`config.mk`:
```
export PLATFORM = ihp-sg13g2
export DESIGN_NAME = data_mem_arbiter
export DESIGN_NICKNAME = d
export VERILOG_FILES = /design/src/rtl/dmem_pkg.sv /design/src/rtl/data_mem_arbiter.sv
export SDC_FILE = /design/constraint.sdc
export NUM_CORES = 1
export LEC_CHECK = 0
export BUFFER_PORTS_ARGS = -buffer_cell sg13g2_buf_4
export CAP_MARGIN = 40
export CORE_MARGIN = 22
export CORE_UTILIZATION = 35
export DETAILED_ROUTE_END_ITERATION = 10
export PLACE_DENSITY = 0.7
export SYNTH_ARGS = -nofsm -noshare
export SYNTH_HDL_FRONTEND = slang
export SYNTH_SLANG_ARGS = --single-unit
export TNS_END_PERCENT = 30
```
`constraint.sdc`:
```
create_clock -name clk_i -period 4.1 [get_ports clk_i]
set_input_delay 0.82 -clock clk_i [delete_from_list [all_inputs] [get_ports clk_i]]
set_output_delay 0.82 -clock clk_i [all_outputs]
set_load 0.02 [all_outputs]
```
`src/rtl/dmem_pkg.sv`:
```
// ============================================================================
//  Module      : dmem_pkg
//  Description : Shared types and constants for the data-memory arbiter.
//  Revision    : 1.0 - initial release
// ============================================================================
`default_nettype none

package dmem_pkg;

    // Arbiter FSM states
    typedef enum logic [1:0] {
        IDLE   = 2'd0,
        ACCESS = 2'd1,
        RESP   = 2'd2
    } state_t;

    // Requester port indices
    localparam int PORT_CPU = 0;
    localparam int PORT_DMA = 1;

    // Default number of data-memory words
    localparam int DEFAULT_DEPTH = 32;

endpackage : dmem_pkg

`default_nettype wire

```
`src/rtl/data_mem_arbiter.sv`:
```
// ============================================================================
//  Module      : data_mem_arbiter
//  Description : Round-robin arbiter sharing DataMemory between the pipeline
//                MEM stage (port 0) and the loader/DMA port (port 1). Holds
//                the memory strobes for LATENCY cycles, registers read data,
//                returns a one-cycle ack/err and raises the port-0 stall.
//  Revision    : 1.0 - initial release
// ============================================================================
`default_nettype none

module data_mem_arbiter
    import dmem_pkg::*;
#(
    parameter int LATENCY = 2,
    parameter int DEPTH   = DEFAULT_DEPTH
) (
    input  logic        clk_i,
    input  logic        rst_i,
    input  logic [1:0]  req_i,
    input  logic [1:0]  we_i,
    input  logic [31:0] addr0_i,
    input  logic [31:0] addr1_i,
    input  logic [31:0] wdata0_i,
    input  logic [31:0] wdata1_i,
    output logic [1:0]  ack_o,
    output logic [1:0]  err_o,
    output logic [31:0] rdata_o,
    output logic        stall_o,
    output logic        memRead_o,
    output logic        memWrite_o,
    output logic [31:0] memAddr_o,
    output logic [31:0] memWdata_o,
    input  logic [31:0] memRdata_i
);

    localparam logic [3:0]  CNT_LOAD  = 4'(LATENCY - 1);
    localparam logic [31:0] DEPTH_LIM = 32'(DEPTH);

    // Both requesting: alternate against the last winner; otherwise the lone requester
    function automatic logic rr_pick(input logic [1:0] req, input logic last);
        if (req == 2'b11) begin
            return ~last;
        end
        return req[1];
    endfunction

    state_t      state_q, state_d;
    logic [3:0]  cnt_q, cnt_d;
    logic        last_grant_q, last_grant_d;
    logic        port_q, port_d;
    logic        we_q, we_d;
    logic        err_q, err_d;
    logic [31:0] addr_q, addr_d;
    logic [31:0] wdata_q, wdata_d;
    logic [31:0] rdata_q, rdata_d;

    logic        w_pick;
    logic [31:0] w_addr;
    logic [31:0] w_wdata;

    assign w_pick  = rr_pick(req_i, last_grant_q);
    assign w_addr  = w_pick ? addr1_i  : addr0_i;
    assign w_wdata = w_pick ? wdata1_i : wdata0_i;

    // State and datapath registers; reset aborts any in-flight access
    always_ff @(posedge clk_i or posedge rst_i) begin
        if (rst_i) begin
            state_q      <= IDLE;
            cnt_q        <= 4'd0;
            last_grant_q <= 1'b1;
            port_q       <= 1'b0;
            we_q         <= 1'b0;
            err_q        <= 1'b0;
            addr_q       <= 32'd0;
            wdata_q      <= 32'd0;
            rdata_q      <= 32'd0;
        end else begin
            state_q      <= state_d;
            cnt_q        <= cnt_d;
            last_grant_q <= last_grant_d;
            port_q       <= port_d;
            we_q         <= we_d;
            err_q        <= err_d;
            addr_q       <= addr_d;
            wdata_q      <= wdata_d;
            rdata_q      <= rdata_d;
        end
    end

    // Next-state: grant in IDLE, count down the access, single RESP cycle
    always_comb begin
        state_d      = state_q;
        cnt_d        = cnt_q;
        last_grant_d = last_grant_q;
        port_d       = port_q;
        we_d         = we_q;
        err_d        = err_q;
        addr_d       = addr_q;
        wdata_d      = wdata_q;
        rdata_d      = rdata_q;
        case (state_q)
            IDLE: begin
                if (|req_i) begin
                    port_d       = w_pick;
                    last_grant_d = w_pick;
                    we_d         = we_i[w_pick];
                    addr_d       = w_addr;
                    wdata_d      = w_wdata;
                    cnt_d        = CNT_LOAD;
                    // Full 32-bit compare: large addresses never alias into range
                    if (w_addr >= DEPTH_LIM) begin
                        err_d   = 1'b1;
                        state_d = RESP;
                    end else begin
                        err_d   = 1'b0;
                        state_d = ACCESS;
                    end
                end
            end
            ACCESS: begin
                if (cnt_q == 4'd0) begin
                    if (!we_q) begin
                        rdata_d = memRdata_i;
                    end
                    state_d = RESP;
                end else begin
                    cnt_d = cnt_q - 4'd1;
                end
            end
            RESP: begin
                state_d = IDLE;
            end
            default: begin
                state_d = IDLE;
            end
        endcase
    end

    // Outputs decoded from registered state only, so no req_i path reaches mem*_o
    always_comb begin
        memRead_o  = 1'b0;
        memWrite_o = 1'b0;
        memAddr_o  = 32'd0;
        memWdata_o = 32'd0;
        ack_o      = 2'b00;
        err_o      = 2'b00;
        case (state_q)
            ACCESS: begin
                memRead_o  = ~we_q;
                memWrite_o = we_q;
                memAddr_o  = addr_q;
                memWdata_o = wdata_q;
            end
            RESP: begin
                ack_o[port_q] = 1'b1;
                err_o[port_q] = err_q;
            end
            default: begin
            end
        endcase
    end

    assign rdata_o = rdata_q;
    assign stall_o = req_i[PORT_CPU] & ~ack_o[PORT_CPU];

endmodule : data_mem_arbiter

`default_nettype wire

```
==> impl_metrics.toml, run 1 <==
[run_status]
outcome = "finished, violations left"
violations = "max-fanout violations"

[clock_tree]
cts_hold_buffers = 0
h-tree-depth = 4
cts_sinks = 106
clk_pin_slew_ps = 30
clkLatencyLatePin_ps = 300
cts_inserted_buffers = 17
cts_tree = "done"
cts_setup_buffers = 0
ctsRootBufferMaster = "buf_8"
clockBufferDepth = 2
ctsResizeCount = 0

[floorplan]
tap-cell-count = 0
die_x_um = 212
die-area_um2 = 44800
rows = 44
pin_count = 269
core_area_um2 = 27800
initial_core_util_pct = 35.4
chipHeight_um = 212

[logic_synthesis]
yosys.area_share.simple_pct = 11.0
ys.warnings.count = 1
ys_types = 25
synth-compound-area-share_pct = 0.867
avgSynthCellArea_um2 = 23.1
syn_inst = 425
synth.area.mux_share_pct = 30.3
synth-seq-cells = 106
synth_area_um2 = 9820
synth-xor-area-share_pct = 0
synth_nets = 591
synth_comb_area_leader = "multiplexers"
ys_seq_area_share_pct = 52.9

[timing]
hold_viol_final = 0
fin_tns_setup_ps = 0
fin_crit_ps = 2460
skew_ps = 3.35
slew_viol_final = 0
maxSlewHeadroom_pct = 89.5
drv_fanout = 1
tightest_slew_ps = 263
rsz0062_at_grt = "false"
period_share_pct = 60.1
max_freq_mhz = 406
setup_viol = 0

[final_layout]
drive_gt1_share_pct = 39.3
final_common_cell = "buf_4"
syn2layout_area_growth_pct = 46.4
fin_area_um2 = 14400
diodes = 0
mostFrequentLayoutCells = "buf_4, mux2_1, dfrbpq_1, and2_1, buf_1"
postLayoutCoreUtil_pct = 51.8
finalNetCount = 899

[route]
wl_metal4_um = 33
drt_iter0_drc = 111
num_vias = 4133
dr.pass1.iters = 4
wl_per_cell_um = 33.9
ant_nets = 0
routed-wl-metal3_um = 11700
via_per_inst = 5.61
metal2_length_um = 13300
drc_errors = 0
routed_wl_um = 25000

[global_route]
gr-usage-all-layers_pct = 7.53
gr-total-overflow = 0
grt_max_degree = 17
grt_pass1_wl_um = 36800
antenna_found_initial = 0
grt_pass1_vias = 4683

[worst_setup_path]
crit_fanout = 8
crit_slowest_cell = "dfrbpq_1"
cp-start-kind = "flop"
crit_path_max_incr_delay_ps = 210
crit_path_end_kind = "primary output"
crit_path_cell_trace = "nor2b_2 -> buf_1 -> buf_1 -> buf_1 -> buf_1 -> and2_1 -> buf_4"
path_class = "reg -> out"
cp.required_ps = 3280
path_common_cell = "buf_1"
path_buf_inv = 5
crit_family = "buffers and inverters"
cp_data_arrival_time_ps = 1640

[run]
maxCapViolCount = 0

[placement]
dpl-instance-area_um2 = 13600
port_buffers = 268
hpwl_um = 21500
gp_congestion = 0.622

[power]
p_total_mw = 2.86
power_density_nw_per_um2 = 199
power_leakage_nw = 979
irDropWorstVdd_v = 0.00244

[hold_path]
hold_path.class = "reg -> reg"
-- synth_stat cells --
master    number  share of area, %
buf_16         3               1.4
nand2_1        4              0.30
nor3_1         3              0.28
nor4_1        12               1.3
a21oi_1        5              0.46
buf_8          7               1.7
dfrbpq_1     106                53
buf_4          3              0.44
and2_1        72               6.6
or2_1          1             0.092
nand4_1        2              0.22
nor2b_1        5              0.46
inv_1          3              0.17
mux2_1       164                30
o21ai_1        2              0.18
buf_2          9              0.83
nand3_1        1             0.092
or3_1          1              0.13
nand2b_1       3              0.28
nor2_1         4              0.30
nor2b_2        3              0.39
nor3_2         2              0.33
a22oi_1        2              0.22
buf_1          7              0.52
and3_1         1              0.13
-- per-stage QoR --
step	hold slack, ps	setup slack, ps	cells
floorplan	258	1250	425
global placement	268	1830	714
detailed placement	278	1780	714
CTS	286	1600	737
global route	301	1440	737
finish	282	1640	737
-- cell type report --
type	count	area [um^2]
clock buffer	17	749
clock inverter	6	32.7
fill	1485	13400
inverter	3	16.3
multi-input combinational	287	4140
sequential	106	5190
timing repair buffer	318	4250
-- kinds of logic (layout without fill, tap and decap cells) --
| logic type | count (synthesis) | count (layout) |
|---|---|---|
| AO/OA/AOI/OAI | 9 | 9 |
| AND/OR/NAND/NOR | 114 | 114 |
| flip-flops | 106 | 106 |
| multiplexers | 164 | 164 |
| buffers and inverters | 32 | 344 |
-- worst register-to-register path, stage by stage (launching register included) --
cell and delay [ps]:
dfrbpq_1 180, nand2b_1 110, nand2_1 180, buf_1 180
buf_1 240, buf_1 270, mux2_1 210, mux2_1 120
-- where the power goes --
part	internal [mW]	switching (mW)
combinational	0.230	0.112
sequential	1.58	0.0491
clock	0.588	0.301
-- metal layers --
metal | track usage (%) | up-vias | part of all wire (%)
Metal3 | 12.4 | 17 | 47
Metal2 | 18.3 | 1924 | 53
Metal5 | 0 | - | 0
Metal1 | - | 2192 | -
Metal4 | 0 | 0 | 0.13
-- registers in the layout (all words and copies together) (netlist names) --
| signal | count |
|---|---|
| state_q | 2 |
| err_q | 1 |
| last_grant_q | 1 |
| cnt_q | 4 |
| we_q | 1 |
| wdata_q | 32 |
| rdata_o | 32 |
| port_q | 1 |
| addr_q | 32 |
-- final timing paths --
| kind | from | end | slack [ps] | cells past startpoint |
|---|---|---|---|---|
| worst max register to register | last_grant_q$_DFFE_PP1P_ | wdata_q[19]$_DFFE_PP0P_ | 2500 | 7 |
| worst max-delay path | state_q[0]$_DFFE_PP0P_ | memWdata_o[18] | 1640 | 7 |
| max in group asynchronous | rst_i | addr_q[31]$_DFFE_PP0P_ | 2320 | 6 |
| worst min register to register | cnt_q[3]$_DFFE_PP0P_ | cnt_q[3]$_DFFE_PP0P_ | 280 | 2 |
| min in group asynchronous | rst_i | rdata_o[9]$_DFFE_PP0P_ | 810 | 2 |
| worst min-delay path | cnt_q[3]$_DFFE_PP0P_ | cnt_q[3]$_DFFE_PP0P_ | 280 | 2 |
No activity file was read; power rests on OpenSTA's default activity.
==> run 2: changes to the inputs <==
ABC_AREA = 1   (was unset)
PLACE_DENSITY = 0.71   (was 0.7)
clock period = 2 ns   (was 4.1 ns; I/O delays follow)
==> run 2 against run 1 <==
The flow still finishes with violations (max-fanout violations). Setup slack lost 1400 ps. Register-to-register slack lost 2000 ps. Core utilization grew 0.19 points. Sequential power grew 100%. First-iteration DRC count grew 95%. Die area grew 5.6%. Non-clock buffer count grew 30. Clock power grew 110%. Critical path depth shrank 2. Clock-buffer cell count is the same.
==> impl_metrics.toml, run 2 <==
[route]
via_per_inst = 5.24
ant_nets = 0
drc_errors = 0
wl_per_cell_um = 28.5
drt_iter0_drc = 217
num_vias = 5210
dr.pass1.iters = 4
routed_wl_um = 28300

[final_layout]
nFillCells = 1738
syn2layout_area_growth_pct = 45.2
fin_area_um2 = 15300
mostFrequentLayoutCells = "buf_4, nand2_1, dfrbpq_1, buf_1, nor2b_1"
diodes = 0
final_common_cell = "buf_4"
finalNetCount = 1157
drive_gt1_share_pct = 37.6

[timing]
tightest_slew_ps = 355
drv_fanout = 1
fin_tns_setup_ps = 0
rsz0062_at_grt = "false"
skew_ps = 4.94
max_freq_mhz = 564
slew_viol_final = 0
hold_viol_final = 0
setup_viol = 0
maxSlewHeadroom_pct = 85.8
fin_crit_ps = 1770
period_share_pct = 88.7

[logic_synthesis]
ys_types = 28
synth_top_area_share_pct = 49.4
yosys_most_used_dff = "dfrbpq_1"
ys_seq_area_share_pct = 49.4
syn_inst = 664
synth_nets = 830
synth.most_common_cell = "nand2_1"
synth_area_leaders = "dfrbpq_1, nand2_1, nor2b_1"
synth_top_area_cell = "dfrbpq_1"
synth-seq-cells = 106
ys.warnings.count = 1
avgSynthCellArea_um2 = 15.8
synth_area_um2 = 10500
synth_top_cells_by_count = "nand2_1, dfrbpq_1, nor2b_1"

[clock_tree]
cts_tree = "done"
clk_pin_slew_ps = 30
cts_inserted_buffers = 17
h-tree-depth = 4
cts_setup_buffers = 0
clkLatencyLatePin_ps = 300
clockBufferDepth = 2
ctsResizeCount = 0
cts_sinks = 106
cts_hold_buffers = 0
ctsRootBufferMaster = "buf_8"

[floorplan]
die_x_um = 217
tap-cell-count = 0
die-area_um2 = 47200
core_area_um2 = 29400
chipHeight_um = 217
pin_count = 269
rows = 45
initial_core_util_pct = 35.8

[worst_setup_path]
cp_data_arrival_time_ps = 1370
cp-start-kind = "flop"
path_common_cell = "buf_1"
crit_path_cell_trace = "nand2_1 -> buf_1 -> buf_1 -> nor2b_1 -> buf_4"
crit_fanout = 8
r2r_cells = 5
crit_path_end_kind = "primary output"
cp.required_ps = 1600
crit_path_max_incr_delay_ps = 230
path_class = "reg -> out"
reg2reg_from = "state_q[0]$_DFFE_PP0P_"
cp-startpoint = "state_q[0]$_DFFE_PP0P_"
crit_slowest_cell = "dfrbpq_1"

[global_route]
gr-usage-all-layers_pct = 8.03
grt_pass1_wl_um = 42100
grt_max_degree = 17
antenna_found_initial = 0
grt_pass1_vias = 5844
gr-total-overflow = 0

[run]
maxCapViolCount = 0

[run_status]
outcome = "finished, violations left"
violations = "max-fanout violations"

[hold_path]
hold_depth = 2
holdCritStartpoint = "cnt_q[3]$_DFFE_PP0P_"
hold_path.class = "reg -> reg"

[power]
irDropWorstVdd_v = 0.0119
p_total_mw = 5.96
power_leakage_nw = 1000
power_density_nw_per_um2 = 390

[placement]
port_buffers = 268
dpl-instance-area_um2 = 14500
gp_congestion = 0.619
hpwl_um = 24100
==> run 2: cell count changes after synthesis, moves of 44 or more <==
cell | previous run | this run
nand2_1 | 4 | 149
mux2_1 | 164 | 33
and2_1 | 72 | 2
nor2b_1 | 5 | 68
nand3_1 | 1 | 46
nand2_2 | 0 | 44
==> run 2: final timing paths <==
kind	end	slack [ps]
max	memAddr_o[3]	230
min	cnt_q[3]$_DFFE_PP0P_	270
max reg2reg	rdata_o[20]$_DFFE_PP0P_	490
min reg2reg	cnt_q[3]$_DFFE_PP0P_	270
max in group asynchronous	addr_q[12]$_DFFE_PP0P_	1040
min in group asynchronous	wdata_q[22]$_DFFE_PP0P_	370
==> run 2: kinds of logic after synthesis <==
group	Yosys count	synth area share (%)
multiplexers	33	5.69
flip-flops	106	49.4
buffers and inverters	71	6.92
AO/OA/AOI/OAI	48	4.36
AND/OR/NAND/NOR	406	33.6
==> run 2: worst max-delay path: cells and delay by family, from the launching register on <==
family        cells  cell delay, ps
flops             1             230
buf+inv           3             520
simple gates      2             330
==> run 2: metal layers <==
| metal | vias to the layer above | global-route usage (%) | wire (um) |
|---|---|---|---|
| Metal1 | 2843 | - | - |
| Metal2 | 2352 | 17.6 | 13800 |
| Metal3 | 15 | 14.7 | 14500 |
| Metal4 | 0 | 0 | 62 |
| Metal5 | - | 0 | 0 |
==> run 2: metrics by stage <==
step                setup slack [ps]  hold WS (ps)  utilization [%]  std cells
floorplan                        464           249                -        664
finish                           226           273             52.0        995
detailed placement               244           270             49.3        972
global placement                 385           266             49.2        970
CTS                              139           252             52.0        995
global route                    33.4           254             52.0        995
==> run 2: where the power goes <==
group | switching [mW] | internal [mW]
sequential | 0.0917 | 3.21
clock | 0.626 | 1.21
combinational | 0.358 | 0.468
total | 1.07 | 4.89
==> run 2: layout make-up <==
| cell class | count | area, um^2 | area share (%) |
|---|---|---|---|
| Clock buffer | 17 | 749 | 4.91 |
| Clock inverter | 6 | 32.7 | 0.214 |
| Inverter | 31 | 185 | 1.21 |
| Multi-Input combinational cell | 487 | 4600 | 30.1 |
| Sequential cell | 106 | 5190 | 34.0 |
| Timing Repair Buffer | 348 | 4520 | 29.6 |
